This design was run with modified .lib files in place of the original ASAP7 PDK's. Gate delays, capacitances and power were changed (see the excerpt below), so these are not the results of the original ASAP7. The PDK's .lef, .gds and wire RC files are unchanged.

==> config.mk <==
export PLATFORM = asap7
export DESIGN_NAME = montgomery_precompute
export DESIGN_NICKNAME = d
export VERILOG_FILES = /design/src/rtl/montgomery_precompute.sv
export SDC_FILE = /design/constraint.sdc
export NUM_CORES = 1
export LEC_CHECK = 0
export BUFFER_PORTS_ARGS = -buffer_cell BUFx2_ASAP7_75t_R
export CAP_MARGIN = 20
export CORE_MARGIN = 2.5
export CORE_UTILIZATION = 40
export CORNER = WC
export DETAILED_ROUTE_END_ITERATION = 10
export HOLD_SLACK_MARGIN = 15.0
export SYNTH_ARGS = -nofsm -noshare
export SYNTH_HDL_FRONTEND = slang
export SYNTH_SLANG_ARGS = --single-unit
export WC_NLDM_LIB_FILES = /design/modified/asap7sc7p5t_AO_RVT_SS_nldm_211120.lib /design/modified/asap7sc7p5t_INVBUF_RVT_SS_nldm_220122.lib /design/modified/asap7sc7p5t_OA_RVT_SS_nldm_211120.lib /design/modified/asap7sc7p5t_SIMPLE_RVT_SS_nldm_211120.lib /design/modified/asap7sc7p5t_SEQ_RVT_SS_nldm_220123.lib
==> constraint.sdc <==
# times in ps, capacitances in fF
create_clock -name clk_i -period 2990 [get_ports clk_i]
set_input_delay 299 -clock clk_i [delete_from_list [all_inputs] [get_ports clk_i]]
set_output_delay 299 -clock clk_i [all_outputs]
set_load 1 [all_outputs]
==> src/rtl/montgomery_precompute.sv <==
// -----------------------------------------------------------------------------
// montgomery_precompute
//
// Derives the Montgomery constants for a 64-bit odd modulus m:
//   m_bl = bit length of m (so R = 2^m_bl > m)
//   minv = -m^-1 mod R
// The inverse is built bit-serially by Hensel lifting (adds and shifts only),
// so latency is fixed at 66 cycles from accept to valid. An even or zero
// modulus is flagged as an error after 2 cycles.
//
// Ports:
//   clk_i    in   1   rising-edge clock
//   rst_i    in   1   synchronous active-high reset
//   start_i  in   1   request, sampled only while idle
//   m_i      in  64   modulus, captured on the accepted start
//   busy_o   out  1   high from the cycle after accept through the valid cycle
//   valid_o  out  1   one-cycle pulse, outputs below valid from this cycle on
//   error_o  out  1   modulus was even or zero
//   m_o      out 64   captured modulus
//   m_bl_o   out 64   bit length of m, zero-extended
//   minv_o   out 64   -m^-1 mod 2^m_bl (zero on error)
// -----------------------------------------------------------------------------
module montgomery_precompute (
    input  logic        clk_i,
    input  logic        rst_i,
    input  logic        start_i,
    input  logic [63:0] m_i,
    output logic        busy_o,
    output logic        valid_o,
    output logic        error_o,
    output logic [63:0] m_o,
    output logic [63:0] m_bl_o,
    output logic [63:0] minv_o
);

    localparam int DATA_W = 64;

    typedef enum logic [2:0] {
        S_IDLE,
        S_BITLEN,
        S_INVERT,
        S_FINAL,
        S_DONE
    } state_t;

    state_t              r_state;
    logic [DATA_W-1:0]   r_m_q;
    logic [DATA_W-1:0]   r_y;      // partial inverse of m
    logic [DATA_W-1:0]   r_t;      // m * r_y mod 2^64
    logic [5:0]          r_i;
    logic [6:0]          r_bl;

    logic                r_busy;
    logic                r_valid;
    logic                r_error;
    logic [DATA_W-1:0]   r_m;
    logic [DATA_W-1:0]   r_m_bl;
    logic [DATA_W-1:0]   r_minv;

    logic [6:0]          w_bl;
    logic [DATA_W-1:0]   w_minv;
    logic [DATA_W-1:0]   w_addend;

    // Index of the highest set bit plus one; 0 when no bit is set.
    function automatic logic [6:0] bit_length(input logic [DATA_W-1:0] v);
        logic [6:0] n;
        n = '0;
        for (int k = 0; k < DATA_W; k++) begin
            if (v[k]) n = 7'(k + 1);
        end
        return n;
    endfunction

    // Low bl bits set. bl = 64 is special-cased so the shift cannot wrap.
    function automatic logic [DATA_W-1:0] low_mask(input logic [6:0] bl);
        if (bl >= 7'd64) return '1;
        return (64'd1 << bl) - 64'd1;
    endfunction

    // Two's-complement negate, reduced modulo 2^bl by masking.
    function automatic logic [DATA_W-1:0] neg_mod(input logic [DATA_W-1:0] y,
                                                  input logic [6:0]        bl);
        return (~y + 64'd1) & low_mask(bl);
    endfunction

    assign w_bl     = bit_length(r_m_q);
    assign w_minv   = neg_mod(r_y, r_bl);
    assign w_addend = r_m_q << r_i;

    always_ff @(posedge clk_i) begin
        if (rst_i) begin
            // Datapath registers are left alone; they are reloaded on accept.
            r_state <= S_IDLE;
            r_busy  <= 1'b0;
            r_valid <= 1'b0;
            r_error <= 1'b0;
            r_m     <= '0;
            r_m_bl  <= '0;
            r_minv  <= '0;
        end else begin
            case (r_state)
                S_IDLE: begin
                    if (start_i) begin
                        r_m_q   <= m_i;
                        r_y     <= 64'd1;
                        r_t     <= m_i;
                        r_i     <= 6'd1;
                        r_busy  <= 1'b1;
                        r_state <= S_BITLEN;
                    end
                end

                S_BITLEN: begin
                    r_bl <= w_bl;
                    if (!r_m_q[0]) begin
                        // Even or zero modulus has no inverse: publish error now.
                        r_m     <= r_m_q;
                        r_m_bl  <= {57'd0, w_bl};
                        r_minv  <= '0;
                        r_error <= 1'b1;
                        r_valid <= 1'b1;
                        r_state <= S_DONE;
                    end else begin
                        r_state <= S_INVERT;
                    end
                end

                S_INVERT: begin
                    // Invariant: m*y == 1 mod 2^i on entry. If bit i of m*y is
                    // set, adding 2^i to y (i.e. m<<i to t) clears it.
                    if (r_t[r_i]) begin
                        r_y[r_i] <= 1'b1;
                        r_t      <= r_t + w_addend;
                    end
                    r_i <= r_i + 6'd1;
                    if (r_i == 6'd63) r_state <= S_FINAL;
                end

                S_FINAL: begin
                    r_m     <= r_m_q;
                    r_m_bl  <= {57'd0, r_bl};
                    r_minv  <= w_minv;
                    r_error <= 1'b0;
                    r_valid <= 1'b1;
                    r_state <= S_DONE;
                end

                S_DONE: begin
                    r_valid <= 1'b0;
                    r_busy  <= 1'b0;
                    r_state <= S_IDLE;
                end

                default: begin
                    r_valid <= 1'b0;
                    r_busy  <= 1'b0;
                    r_state <= S_IDLE;
                end
            endcase
        end
    end

    assign busy_o  = r_busy;
    assign valid_o = r_valid;
    assign error_o = r_error;
    assign m_o     = r_m;
    assign m_bl_o  = r_m_bl;
    assign minv_o  = r_minv;

endmodule
==> asap7_excerpts/config.mk <==
# Some lines of asap7/config.mk
# A value set with ?= is a default, which the design's own settings replace.
export DONT_USE_CELLS          = *x1p*_ASAP7* *xp*_ASAP7*
export DONT_USE_CELLS          += SDF* ICG*
export IO_PLACER_H             ?= M4
export IO_PLACER_V             ?= M5
export MIN_ROUTING_LAYER       ?= M2
export MIN_CLK_ROUTING_LAYER   ?= M4
export MAX_ROUTING_LAYER       ?= M7
==> asap7_excerpts/tech.lef <==
# Some lines of asap7/lef/asap7_tech_1x_201209.lef
LAYER M2
  TYPE ROUTING ;
  DIRECTION HORIZONTAL ;
  WIDTH 0.018 ;
  PITCH 0.045 0.036 ;
END M2
LAYER M3
  TYPE ROUTING ;
  DIRECTION VERTICAL ;
  PITCH 0.036 ;
  WIDTH 0.018 ;
END M3
LAYER M4
  TYPE ROUTING ;
  DIRECTION HORIZONTAL ;
  PITCH 0.048 ;
  WIDTH 0.024 ;
END M4
LAYER M5
  TYPE ROUTING ;
  DIRECTION VERTICAL ;
  PITCH 0.048 ;
  WIDTH 0.024 ;
END M5
LAYER M6
  TYPE ROUTING ;
  DIRECTION HORIZONTAL ;
  PITCH 0.064 ;
  WIDTH 0.032 ;
END M6
LAYER M7
  TYPE ROUTING ;
  DIRECTION VERTICAL ;
  PITCH 0.064 ;
  WIDTH 0.032 ;
  TYPE ROUTING ;
  DIRECTION VERTICAL ;
END M7
# Some lines of asap7/lef/asap7sc7p5t_28_R_1x_220121a.lef
SITE asap7sc7p5t
  CLASS CORE ;
  SIZE 0.054 BY 0.270 ;
END asap7sc7p5t
==> asap7_excerpts/setRC.tcl <==
# Some lines of asap7/setRC.tcl
# kohm/um and fF/um, for estimates until the routed wires are extracted.
set_layer_rc -layer M2 -resistance 4.62311E-02 -capacitance 1.84542E-01
set_layer_rc -layer M3 -resistance 3.63251E-02 -capacitance 1.53955E-01
set_layer_rc -layer M4 -resistance 2.03083E-02 -capacitance 1.89434E-01
set_layer_rc -layer M5 -resistance 1.93005E-02 -capacitance 1.71593E-01
set_layer_rc -layer M6 -resistance 1.18619E-02 -capacitance 1.76146E-01
set_layer_rc -layer M7 -resistance 1.25311E-02 -capacitance 1.47030E-01
set_wire_rc -signal -resistance 3.23151E-02 -capacitance 1.73323E-01
set_wire_rc -clock -resistance 5.13971E-02 -capacitance 1.44549E-01
==> asap7_excerpts/modified/cells.lib <==
/* Modified .lib (not the original ASAP7 values) */
/* Excerpt of the modified library that the flow read. It holds, for a selection of cell families,
   the type with the most total area after synthesis of run 1. It also covers part of the worst
   setup path after layout of run 1. Some of that path's arcs have their delay table, with only the
   index points near the path's slews and loads. Where several tables fit an arc's edges, the
   slowest sets its delay; tables that set no delay on this path are left out. The other tables are
   samples, cut to their first index points. All files have the units and conditions of the first.
   Other cells, attributes and tables are omitted. */
/* /design/modified/asap7sc7p5t_AO_RVT_SS_nldm_211120.lib (modified) */
library (asap7sc7p5t_AO_RVT_SS_nldm_211120) {
  delay_model : table_lookup;
  capacitive_load_unit (1,ff);
  leakage_power_unit : "1pW";
  time_unit : "1ps";
  voltage_unit : "1V";
  nom_voltage : 0.63;
  lu_table_template (delay_template_7x7_x1) {
    variable_1 : input_net_transition;
    variable_2 : total_output_net_capacitance;
  }
  cell (AO21x1_ASAP7_75t_R) {
    area : 0.08748;
    leakage_power () {
      value : 2792.25;
    }
    pin (Y) {
      direction : output;
      function : "(A1 * A2) + (B)";
      max_capacitance : 46.08;
    }
    pin (A1) {
      direction : input;
      capacitance : 0.38588;
    }
    pin (A2) {
      direction : input;
      capacitance : 0.396189;
    }
    pin (B) {
      direction : input;
      capacitance : 0.396856;
    }
  }
  cell (AO32x1_ASAP7_75t_R) {
    area : 0.11664;
    pin (Y) {
      direction : output;
      function : "(A1 * A2 * A3) + (B1 * B2)";
      max_capacitance : 46.08;
      timing () {
        related_pin : "A3";
        timing_sense : positive_unate;
        timing_type : combinational;
        when : "(A1 * A2 * B1 * !B2)";
        cell_rise (delay_template_7x7_x1) {
          index_1 ("10, 20");
          index_2 ("0.72, 1.44, 2.88");
          values ( \
            "24.2119, 28.3489, 35.544", \
            "25.7101, 29.8431, 37.0362" \
          );
        }
      }
    }
    pin (A1) {
      direction : input;
      capacitance : 0.350233;
    }
    pin (A2) {
      direction : input;
      capacitance : 0.287141;
    }
    pin (A3) {
      direction : input;
      capacitance : 0.323365;
    }
    pin (B1) {
      direction : input;
      capacitance : 0.311544;
    }
    pin (B2) {
      direction : input;
      capacitance : 0.27982;
    }
  }
}
/* /design/modified/asap7sc7p5t_INVBUF_RVT_SS_nldm_220122.lib (modified) */
library (asap7sc7p5t_INVBUF_RVT_SS_nldm_211120) {
  lu_table_template (delay_template_7x7_x1) {
    variable_1 : input_net_transition;
    variable_2 : total_output_net_capacitance;
  }
  power_lut_template (power_template_7x7_x1) {
    variable_1 : input_transition_time;
    variable_2 : total_output_net_capacitance;
  }
  cell (BUFx2_ASAP7_75t_R) {
    area : 0.0729;
    leakage_power () {
      value : 5450.25;
    }
    pin (Y) {
      direction : output;
      function : "A";
      max_capacitance : 92.16;
      timing () {
        related_pin : "A";
        timing_sense : positive_unate;
        timing_type : combinational;
        cell_rise (delay_template_7x7_x1) {
          index_1 ("5, 10, 20");
          index_2 ("1.44, 2.88");
          values ( \
            "29.7767, 36.2399", \
            "32.0911, 38.5832", \
            "36.4743, 42.9079" \
          );
        }
      }
      internal_power () {
        related_pin : "A";
        rise_power (power_template_7x7_x1) {
          index_1 ("5, 10");
          index_2 ("1.44, 2.88, 5.76");
          values ( \
            "0.0958538, 0.10022, 0.103636", \
            "0.0945287, 0.0987483, 0.102201" \
          );
        }
      }
    }
    pin (A) {
      direction : input;
      capacitance : 0.51663;
    }
  }
  cell (INVx1_ASAP7_75t_R) {
    area : 0.04374;
    leakage_power () {
      value : 1513.32;
    }
    pin (Y) {
      direction : output;
      function : "!A";
      max_capacitance : 46.08;
      timing () {
        related_pin : "A";
        timing_sense : negative_unate;
        timing_type : combinational;
        cell_rise (delay_template_7x7_x1) {
          index_1 ("5, 10, 20");
          index_2 ("0.72, 1.44, 2.88");
          values ( \
            "7.15394, 10.5288, 17.1927", \
            "8.42796, 11.8261, 18.4976", \
            "10.9512, 14.4207, 21.1072" \
          );
        }
      }
    }
    pin (A) {
      direction : input;
      capacitance : 0.486163;
    }
  }
}
/* /design/modified/asap7sc7p5t_OA_RVT_SS_nldm_211120.lib (modified) */
library (asap7sc7p5t_OA_RVT_SS_nldm_211120) {
  lu_table_template (delay_template_7x7_x1) {
    variable_1 : input_net_transition;
    variable_2 : total_output_net_capacitance;
  }
  power_lut_template (power_template_7x7_x1) {
    variable_1 : input_transition_time;
    variable_2 : total_output_net_capacitance;
  }
  cell (OA211x2_ASAP7_75t_R) {
    area : 0.11664;
    leakage_power () {
      value : 2963.03;
    }
    pin (Y) {
      direction : output;
      function : "(A1 * B * C) + (A2 * B * C)";
      max_capacitance : 92.16;
      timing () {
        related_pin : "A1";
        timing_sense : positive_unate;
        timing_type : combinational;
        cell_rise (delay_template_7x7_x1) {
          index_1 ("5, 10");
          index_2 ("1.44, 2.88, 5.76");
          values ( \
            "40.8606, 47.9071, 59.7023", \
            "42.3591, 49.3883, 61.1978" \
          );
        }
      }
      internal_power () {
        related_pin : "C";
        when : "(!A1 * A2 * B)";
        rise_power (power_template_7x7_x1) {
          index_1 ("5, 10");
          index_2 ("1.44, 2.88");
          values ( \
            "0.0908485, 0.0932293", \
            "0.0904214, 0.0928091" \
          );
        }
      }
    }
    pin (A1) {
      direction : input;
      capacitance : 0.447993;
    }
    pin (A2) {
      direction : input;
      capacitance : 0.476589;
    }
    pin (B) {
      direction : input;
      capacitance : 0.361293;
    }
    pin (C) {
      direction : input;
      capacitance : 0.371404;
    }
  }
}
/* /design/modified/asap7sc7p5t_SIMPLE_RVT_SS_nldm_211120.lib (modified) */
library (asap7sc7p5t_SIMPLE_RVT_SS_nldm_211120) {
  lu_table_template (delay_template_7x7_x1) {
    variable_1 : input_net_transition;
    variable_2 : total_output_net_capacitance;
  }
  cell (AND2x2_ASAP7_75t_R) {
    area : 0.08748;
    leakage_power () {
      value : 4268.49;
    }
    pin (Y) {
      direction : output;
      function : "(A * B)";
      max_capacitance : 92.16;
    }
    pin (A) {
      direction : input;
      capacitance : 0.362472;
    }
    pin (B) {
      direction : input;
      capacitance : 0.397214;
    }
  }
  cell (AND3x4_ASAP7_75t_R) {
    area : 0.20412;
    pin (Y) {
      direction : output;
      function : "(A * B * C)";
      max_capacitance : 184.32;
      timing () {
        related_pin : "C";
        timing_sense : positive_unate;
        timing_type : combinational;
        cell_rise (delay_template_7x7_x1) {
          index_1 ("40, 80");
          index_2 ("2.88, 5.76");
          values ( \
            "63.4565, 71.9242", \
            "72.2931, 81.1101" \
          );
        }
      }
    }
    pin (A) {
      direction : input;
      capacitance : 0.753017;
    }
    pin (B) {
      direction : input;
      capacitance : 0.718988;
    }
    pin (C) {
      direction : input;
      capacitance : 0.744796;
    }
  }
  cell (AND4x1_ASAP7_75t_R) {
    area : 0.10206;
    pin (Y) {
      direction : output;
      function : "(A * B * C * D)";
      max_capacitance : 46.08;
      timing () {
        related_pin : "D";
        timing_sense : positive_unate;
        timing_type : combinational;
        cell_rise (delay_template_7x7_x1) {
          index_1 ("40, 80, 160");
          index_2 ("0.72, 1.44, 2.88");
          values ( \
            "65.2261, 73.7203, 88.0658", \
            "72.2975, 81.0822, 95.6924", \
            "83.3638, 92.3232, 107.416" \
          );
        }
      }
    }
    pin (A) {
      direction : input;
      capacitance : 0.447979;
    }
    pin (B) {
      direction : input;
      capacitance : 0.413862;
    }
    pin (C) {
      direction : input;
      capacitance : 0.41092;
    }
    pin (D) {
      direction : input;
      capacitance : 0.42645;
    }
  }
  cell (AND5x2_ASAP7_75t_R) {
    area : 0.2916;
    pin (Y) {
      direction : output;
      function : "(A * B * C * D * E)";
      max_capacitance : 368.64;
      timing () {
        related_pin : "A";
        timing_sense : positive_unate;
        timing_type : combinational;
        cell_rise (delay_template_7x7_x1) {
          index_1 ("80, 160, 320");
          index_2 ("5.76, 11.52");
          values ( \
            "104.377, 131.469", \
            "121.456, 148.98", \
            "145.875, 173.381" \
          );
        }
      }
    }
    pin (A) {
      direction : input;
      capacitance : 0.753959;
    }
    pin (B) {
      direction : input;
      capacitance : 0.716933;
    }
    pin (C) {
      direction : input;
      capacitance : 0.738975;
    }
    pin (D) {
      direction : input;
      capacitance : 0.714408;
    }
    pin (E) {
      direction : input;
      capacitance : 0.703137;
    }
  }
  cell (MAJx2_ASAP7_75t_R) {
    area : 0.13122;
    leakage_power () {
      value : 5246.77;
    }
    pin (Y) {
      direction : output;
      function : "(A * B) + (A * C) + (B * C)";
      max_capacitance : 92.16;
      timing () {
        related_pin : "A";
        timing_sense : positive_unate;
        timing_type : combinational;
        cell_rise (delay_template_7x7_x1) {
          index_1 ("5, 10");
          index_2 ("1.44, 2.88");
          values ( \
            "38.6862, 45.8714", \
            "40.5472, 47.7124" \
          );
        }
      }
    }
    pin (A) {
      direction : input;
      capacitance : 0.411351;
    }
    pin (B) {
      direction : input;
      capacitance : 0.77421;
    }
    pin (C) {
      direction : input;
      capacitance : 0.65314;
    }
  }
  cell (NAND2x1_ASAP7_75t_R) {
    area : 0.08748;
    leakage_power () {
      value : 2733.33;
    }
    pin (Y) {
      direction : output;
      function : "(!A) + (!B)";
      max_capacitance : 46.08;
      timing () {
        related_pin : "A";
        timing_sense : negative_unate;
        timing_type : combinational;
        cell_rise (delay_template_7x7_x1) {
          index_1 ("5, 10, 20");
          index_2 ("0.72, 1.44");
          values ( \
            "11.3222, 14.9123", \
            "12.5658, 16.1867", \
            "15.2416, 18.8406" \
          );
        }
      }
    }
    pin (A) {
      direction : input;
      capacitance : 0.906401;
    }
    pin (B) {
      direction : input;
      capacitance : 0.905955;
    }
  }
  cell (NOR2x1_ASAP7_75t_R) {
    area : 0.08748;
    leakage_power () {
      value : 2069.37;
    }
    pin (Y) {
      direction : output;
      function : "(!A * !B)";
      max_capacitance : 46.08;
      timing () {
        related_pin : "A";
        timing_sense : negative_unate;
        timing_type : combinational;
        cell_rise (delay_template_7x7_x1) {
          index_1 ("5, 10, 20");
          index_2 ("0.72, 1.44");
          values ( \
            "10.3191, 13.7602", \
            "11.5268, 14.9934", \
            "13.6176, 17.1101" \
          );
        }
      }
    }
    pin (A) {
      direction : input;
      capacitance : 0.752164;
    }
    pin (B) {
      direction : input;
      capacitance : 0.764523;
    }
  }
  cell (OR3x1_ASAP7_75t_R) {
    area : 0.08748;
    leakage_power () {
      value : 2066.99;
    }
    pin (Y) {
      direction : output;
      function : "(A) + (B) + (C)";
      max_capacitance : 46.08;
      timing () {
        related_pin : "A";
        timing_sense : positive_unate;
        timing_type : combinational;
        cell_rise (delay_template_7x7_x1) {
          index_1 ("5, 10, 20");
          index_2 ("0.72, 1.44");
          values ( \
            "22.5234, 28.2294", \
            "24.5653, 30.2994", \
            "28.6374, 34.341" \
          );
        }
      }
    }
    pin (A) {
      direction : input;
      capacitance : 0.554671;
    }
    pin (B) {
      direction : input;
      capacitance : 0.516012;
    }
    pin (C) {
      direction : input;
      capacitance : 0.516538;
    }
  }
  cell (TIELOx1_ASAP7_75t_R) {
    area : 0.04374;
    leakage_power () {
      value : 3.43213;
    }
    pin (L) {
      direction : output;
      function : "0";
    }
  }
  cell (XNOR2x2_ASAP7_75t_R) {
    area : 0.16038;
    leakage_power () {
      value : 8823.09;
    }
    pin (Y) {
      direction : output;
      function : "(A * B) + (!A * !B)";
      max_capacitance : 92.16;
    }
    pin (A) {
      direction : input;
      capacitance : 0.911213;
    }
    pin (B) {
      direction : input;
      capacitance : 0.867379;
    }
  }
  cell (XOR2x1_ASAP7_75t_R) {
    area : 0.17496;
    pin (Y) {
      direction : output;
      function : "(A * !B) + (!A * B)";
      max_capacitance : 46.08;
      timing () {
        related_pin : "B";
        timing_sense : positive_unate;
        timing_type : combinational;
        when : "!A";
        cell_rise (delay_template_7x7_x1) {
          index_1 ("20, 40, 80");
          index_2 ("0.72, 1.44");
          values ( \
            "21.8811, 25.2503", \
            "25.7709, 29.1429", \
            "31.5275, 34.9564" \
          );
        }
      }
    }
    pin (A) {
      direction : input;
      capacitance : 1.42166;
    }
    pin (B) {
      direction : input;
      capacitance : 1.42942;
    }
  }
}
/* /design/modified/asap7sc7p5t_SEQ_RVT_SS_nldm_220123.lib (modified) */
library (asap7sc7p5t_SEQ_RVT_SS_nldm_220123) {
  lu_table_template (delay_template_7x7) {
    variable_1 : input_net_transition;
    variable_2 : total_output_net_capacitance;
  }
  power_lut_template (passive_power_template_7x1) {
    variable_1 : input_transition_time;
  }
  cell (DFFHQNx1_ASAP7_75t_R) {
    area : 0.2916;
    leakage_power () {
      value : 6894.65;
    }
    pin (QN) {
      direction : output;
      function : "IQN";
      max_capacitance : 46.08;
      timing () {
        related_pin : "CLK";
        timing_sense : non_unate;
        timing_type : rising_edge;
        cell_rise (delay_template_7x7) {
          index_1 ("10, 20, 40, 80");
          index_2 ("2.88, 5.76");
          values ( \
            "119.928, 147.79", \
            "124.773, 152.646", \
            "133.746, 161.614", \
            "147.426, 175.296" \
          );
        }
      }
    }
    pin (CLK) {
      direction : input;
      capacitance : 0.37071;
      internal_power () {
        when : "(!D * !QN)";
        fall_power (passive_power_template_7x1) {
          index_1 ("5, 10");
          values ( \
            "0.528023, 0.525563" \
          );
        }
      }
    }
    pin (D) {
      direction : input;
      capacitance : 0.435523;
    }
    ff (IQN,IQNN) {
      clocked_on : "CLK";
      next_state : "!D";
    }
  }
}
Results with the modified .lib:
Word-level counts from Yosys, hierarchy flattened
Cells that the tools add are included.
{"block": "op_classes", "n_addsub": 4, "order_cmp": 3, "eq_ne": 8, "shift": 2, "n_mux": 94, "bitwise": 6, "n_reduce_logical": 14}
{"op": "one-hot mux 64 bit (2 select lines)", "n": 5}
{"op": "two-way mux 64 bit", "n": 9}
{"op": "two-way mux 7 bit", "n": 63}
{"op": "adder 64 x 1 -> 64 bit, second input constant", "n": 1}
{"op": "adder 64 bit", "n": 1}
{"op": "AND 64 bit", "n": 1}
{"op": "inverter 64 bit", "n": 1}
{"op": "bitwise OR 64 bit", "n": 1}
{"op": "left shift 1 x 7 -> 64 bit, first input constant", "n": 1}
{"op": "left shift 64 x 6 -> 64 bit", "n": 1}
{"op": "subtractor 64 x 1 -> 64 bit, second input constant", "n": 1}
{"op": "one-hot mux 3 bit (4 select lines)", "n": 1}
{"op": "one-hot mux 6 bit (2 select lines)", "n": 1}
{"op": "AND reduction 2 bit", "n": 5}
{"op": "two-way mux 3 bit", "n": 3}
{"op": "!= test 2 bit, second input constant", "n": 4}
{"op": "greater-or-equal comparator 7 bit, second input constant", "n": 1}
{"op": "< comparator 6 x 7 -> 1 bit, second input constant", "n": 1}
{"op": "adder 6 x 1 -> 6 bit, second input constant", "n": 1}
{"op": "binary-select mux 1 bit (select 6 bit)", "n": 1}
{"op": "demux 1 bit (select 6 bit)", "n": 1}
{"op": "equality test 3 x 2 -> 1 bit, second input constant", "n": 2}
{"op": "equality test 6 bit, second input constant", "n": 1}
{"op": "greater-or-equal comparator 6 x 1 -> 1 bit, second input constant", "n": 1}
{"op": "other kinds (13)", "n": 23}
{"block": "word_totals", "regBits": 403, "out_inout_bits": 195, "word_cells": 143}

Logic depth before layout (Yosys ltp)
Gate-level depths: netlist of run 1.
{"block": "logic_depth", "depth_word": 66, "mapped_depth": 29, "ltp_nobuf": 24}

Worst setup path after synthesis of run 1
No wires, ideal clock.
{"block": "synth_path", "path_type": "reg2reg", "startpoint": "register r_y[0]", "endpoint": "register r_minv[63] (netlist: minv_o[63])", "setup_ps": 36.0, "arrival_ps": 1677.3, "setup_slack_ps": 1276.7, "path_stages_with_launch": 24, "path_buffers": 1, "synth_period_minus_slack_ps": 1713.3, "path_cell_list": "DFFHQNx1 AND5x2 AND5x2 AND5x2 AND5x2 AND4x1 AND3x2 AND2x2 AND4x2 AND3x4 AND4x2 AND2x4 AND3x1 AND4x1 AND5x2 AND4x1 AND3x1 AND3x2 AND3x2 AND3x2 AND3x1 XOR2x1 AO32x1 BUFx6f"}
{"block": "synth_between", "elab_chain_cells": 4}
{"element": "from (decl)", "line": "48", "rtl": "logic [DATA_W-1:0] r_y;"}
{"element": "from (signal assigned)", "line": "105", "rtl": "r_y <= 64'd1;"}
{"element": "from (signal, indexed assignment)", "line": "132", "rtl": "r_y[r_i] <= 1'b1;"}
{"element": "inverter 64 bit", "line": "83", "rtl": "return (~y + 64'd1) & low_mask(bl);"}
{"element": "adder 64 x 1 -> 64 bit", "line": "83"}
{"element": "AND 64 bit", "line": "83"}
{"element": "one-hot mux 64 bit (2 select lines)", "line": "101", "rtl": "case (r_state)"}
{"element": "to (signal assigned)", "line": "142", "rtl": "r_minv <= w_minv;"}
{"element": "to (decl)", "line": "58", "rtl": "logic [DATA_W-1:0] r_minv;"}
No other way between the ends.
A chain may end at the register's enable or synchronous reset.

Worst setup path in the final report of run 1
Ends and elaborated chain as after synthesis.

The excerpt's cells in the synthesized netlist of run 1
{"cell": "DFFHQNx1", "n": 346, "area_um2": 100.894}
{"cell": "OA211x2", "n": 308, "area_um2": 35.925}
{"cell": "BUFx2", "n": 453, "area_um2": 33.024}
{"cell": "AO21x1", "n": 278, "area_um2": 24.319}
{"cell": "NAND2x1", "n": 253, "area_um2": 22.132}
{"cell": "AND2x2", "n": 243, "area_um2": 21.258}
{"cell": "XNOR2x2", "n": 131, "area_um2": 21.010}
{"cell": "OR3x1", "n": 202, "area_um2": 17.671}
{"cell": "INVx1", "n": 316, "area_um2": 13.822}
{"cell": "NOR2x1", "n": 89, "area_um2": 7.786}
{"cell": "AO32x1", "n": 45, "area_um2": 5.249}
{"cell": "MAJx2", "n": 39, "area_um2": 5.118}
{"cell": "AND4x1", "n": 39, "area_um2": 3.980}
{"cell": "AND5x2", "n": 5, "area_um2": 1.458}
{"cell": "AND3x4", "n": 1, "area_um2": 0.204}
{"cell": "XOR2x1", "n": 1, "area_um2": 0.175}
{"cell": "TIELOx1", "n": 1, "area_um2": 0.044}
{"cell": "other types (33)", "n": 711, "area_um2": 82.785}
{"cell": "total", "n": 3461, "area_um2": 396.853}

Slew, load and delay along the final worst setup path of run 1
Loads are pin plus wire capacitance. Wire resistance can move a delay away from a plain table lookup.
{"block": "layout_path_start", "path_type": "reg2reg", "launch_clk_at_ps": 171.9}
{"cell": "DFFHQNx1", "arc": "CLK to QN", "edge_in_out": "rise to rise", "input_wire_delay_ps": 0.0, "in_slew_ps": 29.5, "fanout": 6, "output_load_fF": 5.37, "cell_delay_ps": 153.0}
{"cell": "AND5x2", "arc": "A to Y", "edge_in_out": "rise to rise", "input_wire_delay_ps": 0.3, "in_slew_ps": 124.7, "fanout": 5, "output_load_fF": 3.66, "cell_delay_ps": 103.8}
{"cell": "AND5x2", "arc": "E to Y", "edge_in_out": "rise to rise", "input_wire_delay_ps": 0.5, "in_slew_ps": 55.7, "fanout": 4, "output_load_fF": 2.54, "cell_delay_ps": 94.4}
{"cell": "AND5x2", "arc": "E to Y", "edge_in_out": "rise to rise", "input_wire_delay_ps": 0.2, "in_slew_ps": 44.7, "fanout": 4, "output_load_fF": 2.72, "cell_delay_ps": 93.0}
{"cell": "AND5x2", "arc": "E to Y", "edge_in_out": "rise to rise", "input_wire_delay_ps": 0.3, "in_slew_ps": 46.2, "fanout": 4, "output_load_fF": 2.92, "cell_delay_ps": 94.2}
{"cell": "AND4x1", "arc": "D to Y", "edge_in_out": "rise to rise", "input_wire_delay_ps": 0.1, "in_slew_ps": 48.3, "fanout": 3, "output_load_fF": 2.00, "cell_delay_ps": 80.8}
{"cell": "AND3x2", "arc": "C to Y", "edge_in_out": "rise to rise", "input_wire_delay_ps": 0.1, "in_slew_ps": 55.9, "fanout": 3, "output_load_fF": 1.86, "cell_delay_ps": 69.7}
{"cell": "AND2x2", "arc": "B to Y", "edge_in_out": "rise to rise", "input_wire_delay_ps": 0.1, "in_slew_ps": 35.6, "fanout": 2, "output_load_fF": 1.44, "cell_delay_ps": 49.5}
{"cell": "AND4x2", "arc": "D to Y", "edge_in_out": "rise to rise", "input_wire_delay_ps": 0.1, "in_slew_ps": 26.1, "fanout": 4, "output_load_fF": 3.17, "cell_delay_ps": 85.0}
{"cell": "AND3x4", "arc": "C to Y", "edge_in_out": "rise to rise", "input_wire_delay_ps": 0.2, "in_slew_ps": 52.3, "fanout": 6, "output_load_fF": 3.67, "cell_delay_ps": 68.4}
{"cell": "AND4x2", "arc": "D to Y", "edge_in_out": "rise to rise", "input_wire_delay_ps": 0.5, "in_slew_ps": 35.9, "fanout": 3, "output_load_fF": 2.91, "cell_delay_ps": 85.8}
{"cell": "AND2x4", "arc": "B to Y", "edge_in_out": "rise to rise", "input_wire_delay_ps": 0.2, "in_slew_ps": 50.7, "fanout": 2, "output_load_fF": 1.81, "cell_delay_ps": 49.9}
{"cell": "AND3x1", "arc": "C to Y", "edge_in_out": "rise to rise", "input_wire_delay_ps": 0.2, "in_slew_ps": 21.4, "fanout": 2, "output_load_fF": 2.32, "cell_delay_ps": 65.1}
{"cell": "AND4x1", "arc": "B to Y", "edge_in_out": "rise to rise", "input_wire_delay_ps": 0.4, "in_slew_ps": 57.8, "fanout": 1, "output_load_fF": 0.98, "cell_delay_ps": 72.5}
{"cell": "AND5x2", "arc": "D to Y", "edge_in_out": "rise to rise", "input_wire_delay_ps": 0.1, "in_slew_ps": 36.6, "fanout": 4, "output_load_fF": 3.39, "cell_delay_ps": 94.3}
{"cell": "AND4x1", "arc": "D to Y", "edge_in_out": "rise to rise", "input_wire_delay_ps": 0.5, "in_slew_ps": 52.4, "fanout": 3, "output_load_fF": 1.88, "cell_delay_ps": 80.3}
{"cell": "AND3x1", "arc": "C to Y", "edge_in_out": "rise to rise", "input_wire_delay_ps": 0.2, "in_slew_ps": 53.8, "fanout": 3, "output_load_fF": 2.00, "cell_delay_ps": 69.8}
{"cell": "AND3x2", "arc": "C to Y", "edge_in_out": "rise to rise", "input_wire_delay_ps": 0.1, "in_slew_ps": 51.9, "fanout": 3, "output_load_fF": 2.51, "cell_delay_ps": 72.7}
{"cell": "AND3x2", "arc": "C to Y", "edge_in_out": "rise to rise", "input_wire_delay_ps": 0.3, "in_slew_ps": 41.5, "fanout": 3, "output_load_fF": 2.52, "cell_delay_ps": 70.4}
{"cell": "AND3x2", "arc": "C to Y", "edge_in_out": "rise to rise", "input_wire_delay_ps": 0.2, "in_slew_ps": 42.2, "fanout": 3, "output_load_fF": 2.42, "cell_delay_ps": 69.9}
{"cell": "AND3x1", "arc": "C to Y", "edge_in_out": "rise to rise", "input_wire_delay_ps": 0.1, "in_slew_ps": 40.9, "fanout": 1, "output_load_fF": 1.60, "cell_delay_ps": 63.3}
{"cell": "XOR2x1", "arc": "B to Y", "edge_in_out": "rise to rise", "input_wire_delay_ps": 0.1, "in_slew_ps": 44.7, "fanout": 1, "output_load_fF": 0.38, "cell_delay_ps": 24.9}
{"cell": "AO32x1", "arc": "A3 to Y", "edge_in_out": "rise to rise", "input_wire_delay_ps": 0.0, "in_slew_ps": 19.8, "fanout": 1, "output_load_fF": 0.49, "cell_delay_ps": 24.4}
{"block": "layout_path_end", "arrival_ps": 1911.9, "required_ps": 3137.4, "setup_slack_ps": 1225.5}

Results with the modified .lib:
==> qor.yml, run 1 <==
worst-endpoint-required_ps: 3137
clock_path_buffers: 3
status: "complete, no violations"
clk_pin_slew_ps: 30
ctsResizeCount: 0
numPortBuffers: 204
critPathMaxFanout: 6
vias: 31133
nNetsFinal: 3393
min_period_ps: 1765
fin_skew_ps: 17.08
synth.area.top_cells: "DFFHQNx1, OA211x2, BUFx2"
timing.setup.tns_ps: 0
hold_path_class: "reg -> reg"
wirelength_um: 12070
relSlewSlack_pct: 6.740
synth_warnings: 1
dieArea_um2: 1332
clock-sinks: 346
drt_pass1_iterations: 4
crit_path_start_kind: "flip-flop"
min-delay-start: "r_t[33]$_DFFE_PP_"
synth-seq-area-share_pct: 25.42
worst-slew-pin-transition_ps: 298.4
wl_m3_um: 6235
synth_area_per_cell_um2: 0.1147
synth_cell_type_count: 50
min_path_cells: 1
grt-ovfl-total: 0
start_util_pct: 40.67
cts_root_buf: "BUFx8"
die_w_um: 36.50
fmax_mhz: 566.7
r2r_slack_ps: 1225
post-cts-setup-buffers: 0
dieHeight_um: 36.50
ir_drop_v: 0.0006741
fill_cells: 5177
final_hold_viol_count: 0
synth.cell_area_um2: 396.9
critPathKind: "reg -> reg"
grt_max_degree: 88
synth_top_area_share_pct: 25.42
power_density_nw_per_um2: 2083
ant_nets: 0
num_io_pins: 262
slew_viol_final: 0
setup_viol: 0
crit_arrival_ps: 1912
synth_commonest_cells: "BUFx2, DFFHQNx1, INVx1"
async_flop_share_pct: 0
num_rows: 115
dpl-instance-area_um2: 393.0
r2r-start: "r_y[0]$_SDFFCE_PN1P_"
ys_ff_latch: 346
worst_slack_ps: 1225
wl_per_cell_um: 3.326
rsz0062_at_grt: "false"
routed-wl-m4_um: 1150
numCtsBuffers: 21
drv_cap: 0
synth_ff_type: "DFFHQNx1"
cts_tree: "built"
r2r-end: "minv_o[63]$_SDFFE_PP0P_"
syn_inst: 3461
ctsHoldBuffers: 0
drt-initial-drc-count: 797
finish.utilization_pct: 41.18
reg2reg_depth: 22
final_area_um2: 401.9
dpl_worst_slack_ps: 1230
n_antenna_cell: 0
drcViolationCount: 0
drive_gt1_share_pct: 39.41
via_per_inst: 8.584
hpwl_um: 9317
htreeDepth: 1
area_growth_pct: 1.260
cp-end-kind: "flip-flop"
core-area_um2: 975.8
period_share_pct: 59.01
leakage_nw: 10380
synth_top_area_cell: "DFFHQNx1"
hold-path-endpoint: "r_t[33]$_DFFE_PP_"
wl_m2_um: 4237
grtUsageTotal_pct: 10.22
grt_pass1_wl_um: 17000
gp_congestion: 0.6093
yosysMostFrequentCell: "BUFx2"
grt_pass1_vias: 26644
clk_latency_ps: 175
[worst max-delay path by stage]
stage                     slack [ps]  depth (start not counted)            startpoint                 endpoint
after global placement          1235                         22  r_y[0]$_SDFFCE_PN1P_  minv_o[63]$_SDFFE_PP0P_
final                           1225                         22  r_y[0]$_SDFFCE_PN1P_  minv_o[63]$_SDFFE_PP0P_
after CTS                       1227                         22  r_y[0]$_SDFFCE_PN1P_  minv_o[63]$_SDFFE_PP0P_
after floorplan                 1277                         23  r_y[0]$_SDFFCE_PN1P_  minv_o[63]$_SDFFE_PP0P_
after detailed placement        1230                         22  r_y[0]$_SDFFCE_PN1P_  minv_o[63]$_SDFFE_PP0P_
after global routing            1174                         22  r_y[0]$_SDFFCE_PN1P_  minv_o[63]$_SDFFE_PP0P_
[worst max-delay path: stages, from the launching register on]
cell and delay, ps:
DFFHQNx1 153, AND5x2 104, AND5x2 94, AND5x2 93, AND5x2 94, AND4x1 81, AND3x2 70, AND2x2 49
AND4x2 85, AND3x4 68, AND4x2 86, AND2x4 50, AND3x1 65, AND4x1 72, AND5x2 94, AND4x1 80
AND3x1 70, AND3x2 73, AND3x2 70, AND3x2 70, AND3x1 63, XOR2x1 25, AO32x1 24
[placed cells by master, fill, tap and decap left out, types with 7 or more instances in the layout]
cell type | synthesis | final
NAND2x1 | 253 | 253
XOR2x2 | 29 | 29
AO221x1 | 22 | 22
BUFx2 | 453 | 223
AND5x1 | 11 | 11
OA21x2 | 135 | 135
AND4x1 | 39 | 39
OAI22x1 | 34 | 34
INVx1 | 316 | 314
BUFx6f | 1 | 11
AO211x2 | 8 | 8
OR4x1 | 9 | 9
AO22x1 | 14 | 14
NOR2x1 | 89 | 89
XNOR2x2 | 131 | 131
BUFx5 | 2 | 9
OAI21x1 | 46 | 46
MAJx2 | 39 | 39
OA211x2 | 308 | 308
AOI21x1 | 111 | 111
BUFx16f | 0 | 19
NAND3x1 | 7 | 7
AO32x1 | 45 | 45
OA222x2 | 11 | 11
OR2x2 | 73 | 73
OR3x1 | 202 | 202
OA33x2 | 13 | 13
DFFHQNx1 | 346 | 340
OA31x2 | 7 | 7
AND2x2 | 243 | 243
AO21x1 | 278 | 278
TIELOx1 | 1 | 57
AND3x1 | 132 | 132
[registers in the layout, summed over array words and instances (netlist names)]
name and cells:
busy_o 1, error_o 1, m_bl_o 7, m_o 64
minv_o 64, r_bl 7, r_i 6, r_m_q 64
r_state 3, r_t 64, r_y 64, valid_o 1
[layer usage]
| metal | part of all wire, % | global-route usage (%) |
|---|---|---|
| M2 | 35 | 21.29 |
| M3 | 52 | 22.54 |
| M4 | 9.5 | 3.024 |
| M5 | 3.6 | 2.302 |
| M6 | 0 | 0 |
| M7 | 0 | 0 |
[per-stage QoR]
stage | std cells | power (mW) | hold WS [ps]
2_1_floorplan | 3517 | 0.7020 | 84.84
3_3_place_gp | 3590 | 0.7647 | 87.79
3_5_place_dp | 3590 | 0.7649 | 88.61
4_1_cts | 3627 | 0.8318 | 88.44
5_1_grt | 3627 | 0.8648 | 91.19
6_report | 3627 | 0.8369 | 87.21
[layout make-up]
cell class,instances,area [um^2],area share (%)
multi-input combinational,2339,248.5,61.83
sequential,346,101.1,25.15
timing repair buffer,243,18.62,4.633
inverter,317,13.94,3.469
tap,288,8.398,2.090
clock buffer,30,7.873,1.959
tie,57,2.493,0.6204
clock inverter,7,1.021,0.2540
[logic make-up after synthesis]
| kind of cell | share of synthesized area [%] |
|---|---|
| compound gates | 30.22 |
| buf+inv | 11.96 |
| flops | 25.42 |
| simple gates | 24.53 |
| other cells | 0.01102 |
| xor+xnor | 6.510 |
| fa+ha+maj | 1.341 |
[power by group]
group	internal (mW)	switching, mW
sequential	0.186	0.0311
combinational	0.277	0.264
clock	0.0313	0.0371
(Power assumes the default switching activity.)
==> inputs of run 2 (changes only) <==
clock period = 1568 ps   (was 2990 ps; I/O delays follow)
Results with the modified .lib:
==> qor.yml, run 2 (same netlist as run 1, synthesis figures left out) <==
status: "complete, no violations"
slew_viol_final: 0  # unchanged
relSlewSlack_pct: 13.53  # +6.8 points
grtUsageTotal_pct: 10.37  # +0.15 points
drv_cap: 0  # unchanged
power_density_nw_per_um2: 3906  # +88%
start_util_pct: 40.67  # unchanged
crit_top_cell: "AND5x2"
cp-end-kind: "flip-flop"
critPathKind: "reg -> reg"
crit_arrival_ps: 1698  # -214 ps
fin_skew_ps: 20.81  # +3.732 ps
numCtsBuffers: 23  # +9.5%
crit_chain: "AND5x2, AND5x2, AND5x2, AND5x2, AND4x1, AND3x2, AND2x4, AND4x2, AND3x4, AND4x2, AND2x4, AND3x2, AND4x1, AND5x2, AND4x1, AND3x1, AND3x4, AND3x4, AND3x4, AND3x1, XOR2x2, AO32x1"
slowest_stage: "DFFHQNx1"
vias: 31751  # +2.0%
drt-initial-drc-count: 855  # +7.3%
clk_latency_ps: 181  # +7 ps
core-area_um2: 975.8  # unchanged
setup_viol: 0  # unchanged
ir_drop_v: 0.001256  # +86%
hpwl_um: 9485  # +1.8%
clock_path_buffers: 3  # unchanged
n_antenna_cell: 0  # unchanged
drcViolationCount: 0  # unchanged
seq_area_um2: 101.1  # unchanged
via_per_inst: 8.526  # -0.67%
min_path_cells: 3  # +2
crit_path_start_kind: "flip-flop"
p_total_mw: 1.604  # +92%
grt_max_degree: 66  # -25%
gp_congestion: 0.6207  # +1.9%
fill_cells: 5263  # +1.7%
ant_nets: 0  # unchanged
route.top_layer_used: "M5"
layout_common_cells: "DFFHQNx1, INVx1, BUFx2"
clock-sinks: 346  # unchanged
wl_m2_um: 4303  # +1.6%
timing.setup.tns_ps: 0  # unchanged
period_share_pct: 98.54  # +40 points
die_w_um: 36.50  # unchanged
grt_pass1_vias: 26934  # +1.1%
grt-ovfl-total: 0  # unchanged
multiInputGateArea_um2: 248.8  # +0.15%
nNetsFinal: 3487  # +2.8%
area_growth_pct: 3.453
cts_root_buf: "BUFx8"
worst-endpoint-required_ps: 1721  # -1416 ps
dieArea_um2: 1332  # unchanged
fmax_mhz: 647.2  # +14%
drt_pass1_iterations: 4  # unchanged
num_rows: 115  # unchanged
htreeDepth: 1  # unchanged
max_stage_delay_ps: 113  # -40 ps
min_period_ps: 1545  # -219.4 ps
wl_m3_um: 6313  # +1.3%
reg2reg_depth: 22  # unchanged
drive_gt1_share_pct: 41.18  # +1.8 points
cts_tree: "built"
grt_pass1_wl_um: 17230  # +1.3%
num_io_pins: 262  # unchanged
clk_pin_slew_ps: 30  # about the same
final_hold_viol_count: 0  # unchanged
hold_path_class: "in -> reg"
routed-wl-m4_um: 1172  # +1.9%
numPortBuffers: 204  # unchanged
final_common_cell: "DFFHQNx1"
critPathMaxFanout: 4  # -2
wl_per_cell_um: 3.289  # -1.1%
leakage_nw: 10780  # +3.9%
worst-slew-pin-transition_ps: 276.7  # -21.73 ps
dieHeight_um: 36.50  # unchanged
wirelength_um: 12250  # +1.5%
[run 2: report_power, final]
group	switching [mW]	internal (mW)	total, mW
registers	0.0570	0.355	0.414
logic	0.509	0.530	1.05
clock network	0.0790	0.0637	0.143
[run 2: cell type report]
cell class / count / area share, %
clock buffers: 26 / 1.840
clock inverters: 16 / 0.6925
inverters: 317 / 3.395
multi-input cells: 2339 / 60.61
flip-flops and latches: 346 / 24.61
well taps: 288 / 2.046
tie cells: 57 / 0.6073
repair buffers: 335 / 6.201
[run 2: through the flow]
step	utilization (%)	hold WS [ps]	cell area [um^2]	setup WS, ps	instances
4_1_cts	42.00	24.71	409.9	2.101	3716
5_1_grt	42.07	21.94	410.6	-3.948	3724
3_3_place_gp	40.46	87.83	394.9	-5.849	3611
2_1_floorplan	-	84.84	399.6	-77.85	3517
3_5_place_dp	40.46	87.99	394.9	-7.341	3611
6_report	42.07	33.50	410.6	22.85	3724
[run 2: worst max-delay path, delay by kind of cell (launching register included)]
kind | cells | cell delay, ps
AOI/OAI and AO/OA | 1 | 23
xor gates and xnor gates | 1 | 25
DFF | 1 | 113
and+or+nand+nor | 20 | 1355
[run 2: timing repair]
item | in CTS | in global routing
gates resized for setup | 0 | 2
pin swaps | 0 | 2
setup endpoints to repair | 1 | 2
hold endpoints to repair | 70 | 0
setup buffers | 1 | 8
hold buffers | 62 | 0
[run 2: worst paths after layout]
| check | start | to | slack [ps] |
|---|---|---|---|
| max | r_y[2]$_SDFFCE_PN0P_ | minv_o[63]$_SDFFE_PP0P_ | 23 |
| max reg2reg | r_y[2]$_SDFFCE_PN0P_ | minv_o[63]$_SDFFE_PP0P_ | 23 |
| min | m_i[1] | r_m_q[1]$_DFFE_PP_ | 33 |
| min reg2reg | r_t[35]$_DFFE_PP_ | r_t[35]$_DFFE_PP_ | 87 |
[run 2: layer usage]
metal  vias to the layer above  GRT usage, %
M1                       11704             -
M2                       17752         21.86
M3                        2000         22.73
M4                         295         2.908
M5                           0         2.390
M6                           0             0
M7                           -             0
==> inputs of run 3 (changes only) <==
clock period = 1570 ps   (was 1568 ps; I/O delays follow)
Results with the modified .lib:
==> qor.yml, run 3 (same netlist as run 1, synthesis figures left out) <==
grt_pass1_wl_um: 17120  # -0.67%
relSlewSlack_pct: 14.27  # +0.73 points
drv_cap: 0  # unchanged
area_growth_pct: 3.593
fin_skew_ps: 18.86  # -1.955 ps
cts_root_buf: "BUFx8"
rsz0062_at_grt: "false"
dieHeight_um: 36.50  # unchanged
dieArea_um2: 1332  # unchanged
grtUsagem2_pct: 21.70  # -0.17 points
core-area_um2: 975.8  # unchanged
grt_max_degree: 69  # +4.5%
final_common_cell: "DFFHQNx1"
status: "complete, no violations"
critPathKind: "reg -> reg"
slew_viol_final: 0  # unchanged
vias: 31585  # -0.52%
numCtsBuffers: 23  # unchanged
ant_nets: 0  # unchanged
setup_viol: 0  # unchanged
worstSetupEndpoint: "minv_o[63]$_SDFFE_PP0P_"
use_m4_pct: 2.746  # -0.16 points
n_antenna_cell: 0  # unchanged
clk_latency_ps: 182  # about the same
drt_pass1_iterations: 6  # +2
r2r-end: "minv_o[63]$_SDFFE_PP0P_"
slowest_stage: "DFFHQNx1"
period_share_pct: 97.94  # -0.60 points
gp_congestion: 0.6220  # +0.21%
drive_gt1_share_pct: 41.17  # about the same
start_util_pct: 40.67  # unchanged
crit_arrival_ps: 1691  # -8 ps
clock_path_buffers: 3  # unchanged
path_depth: 22  # unchanged
power_density_nw_per_um2: 3898  # -0.21%
min_period_ps: 1538  # -7.492 ps
r2r-start: "r_y[4]$_SDFFCE_PN0P_"
wl_per_cell_um: 3.270  # -0.60%
worst-endpoint-required_ps: 1723  # +2 ps
numPortBuffers: 204  # unchanged
clock-sinks: 346  # unchanged
m3_usage_pct: 22.46  # -0.28 points
reg2reg_depth: 22  # unchanged
drt-initial-drc-count: 874  # +2.2%
fmax_mhz: 650.3  # +0.49%
wirelength_um: 12180  # -0.57%
num_rows: 115  # unchanged
final_hold_viol_count: 0  # unchanged
finish.utilization_pct: 42.13  # +0.057 points
hold_path_class: "in -> reg"
path_delay_family: "simple AND/OR/NAND/NOR gates"
fill_cells: 5237  # -0.49%
cp.buffers_inverters: 0  # unchanged
nNetsFinal: 3488  # +0.029%
hpwl_um: 9456  # -0.31%
cts_tree: "built"
critPathMaxFanout: 6  # +2
leakage_nw: 10800  # +0.22%
cp-end-kind: "flip-flop"
timing.hold.ws_ps: 32.38  # -1.119 ps
htreeDepth: 1  # unchanged
clk_pin_slew_ps: 30  # about the same
crit_top_cell: "AND5x2"
die_w_um: 36.50  # unchanged
critPathLaunch: "r_y[4]$_SDFFCE_PN0P_"
crit_path_start_kind: "flip-flop"
grt-ovfl-total: 0  # unchanged
drcViolationCount: 0  # unchanged
num_io_pins: 262  # unchanged
r2r_slack_ps: 32  # +9 ps
via_per_inst: 8.479  # -0.55%
grt_busiest_layer: "M3"
grtUsageTotal_pct: 10.29  # -0.088 points
crit_chain: "AND5x2, AND5x2, AND5x2, AND5x2, AND4x1, AND3x2, AND2x4, AND4x2, AND3x4, AND4x2, AND2x4, AND3x2, AND4x1, AND5x2, AND4x1, AND3x1, AND3x4, AND3x4, AND3x4, AND3x1, XOR2x2, AO32x1"
worst-slew-pin-transition_ps: 274.4  # -2.351 ps
layout_common_cells: "DFFHQNx1, INVx1, BUFx2"
max_stage_delay_ps: 112  # -2 ps
ir_drop_v: 0.001120  # -11%
grt_pass1_vias: 26950  # +0.059%
==> run 3: how the worst min path moves through the flow <==
stage                       from                  end  slack (ps)  cells past startpoint
2_1_floorplan  r_t[25]$_DFFE_PP_    r_t[25]$_DFFE_PP_          85                      1
5_1_grt                   m_i[1]   r_m_q[1]$_DFFE_PP_          22                      3
4_1_cts                  m_i[31]  r_m_q[31]$_DFFE_PP_          17                      2
3_5_place_dp   r_t[35]$_DFFE_PP_    r_t[35]$_DFFE_PP_          88                      1
6_report                  m_i[1]   r_m_q[1]$_DFFE_PP_          32                      3
3_3_place_gp   r_t[33]$_DFFE_PP_    r_t[33]$_DFFE_PP_          87                      1
==> run 3: what timing repair did <==
item	4_1_cts	5_1_grt
setup endpoints to repair	1	1
hold endpoints to repair	66	1
hold buffers	61	1
setup buffers	2	9
resized for setup	0	2
==> run 3: where the power goes <==
part           total (mW)  switching (mW)  internal, mW
Clock               0.147          0.0786        0.0674
Sequential          0.412          0.0553         0.355
Combinational        1.04           0.507         0.529
==> run 3: layer usage <==
| layer | routed length [um] | vias to the layer above |
|---|---|---|
| M7 | 0 | - |
| M4 | 1129 | 314 |
| M6 | 1 | 0 |
| M1 | - | 11706 |
| M2 | 4311 | 17657 |
| M5 | 521 | 4 |
| M3 | 6216 | 1904 |
==> run 3: area by class of cell <==
| cell class | instances | area [um^2] | share of cell area (%) |
|---|---|---|---|
| Clock inverter | 13 | 2.843 | 0.6916 |
| Tie cell | 57 | 2.493 | 0.6064 |
| Tap cell | 288 | 8.398 | 2.043 |
| Multi-Input combinational cell | 2339 | 248.8 | 60.52 |
| Sequential cell | 346 | 101.1 | 24.58 |
| Clock buffer | 29 | 8.136 | 1.979 |
| Timing Repair Buffer | 336 | 25.43 | 6.185 |
| Inverter | 317 | 13.94 | 3.390 |
==> run 3: worst reg2reg max path, stage by stage (launching register included) <==
cell and delay, ps:
DFFHQNx1 112, AND5x2 88, AND5x2 73, AND5x2 73, AND5x2 69, AND4x1 68
AND3x2 67, AND2x4 45, AND4x2 73, AND3x4 65, AND4x2 84, AND2x4 49
AND3x2 63, AND4x1 69, AND5x2 92, AND4x1 74, AND3x1 62, AND3x4 63
AND3x4 61, AND3x4 60, AND3x1 55, XOR2x2 25, AO32x1 23
==> run 3: through the flow <==
| step | power (mW) | cell area (um^2) | setup TNS (ps) | cells | worst slack [ps] |
|---|---|---|---|---|---|
| CTS | 1.593 | 410.3 | 0 | 3715 | 4.087 |
| finish | 1.603 | 411.1 | 0 | 3725 | 32.34 |
| global route | 1.657 | 411.1 | 0 | 3725 | 0.1394 |
| floorplan | 1.327 | 399.6 | -135.2 | 3517 | -75.85 |
| global placement | 1.449 | 394.7 | -13.10 | 3610 | -13.10 |
| detailed placement | 1.449 | 394.7 | -15.21 | 3610 | -15.21 |
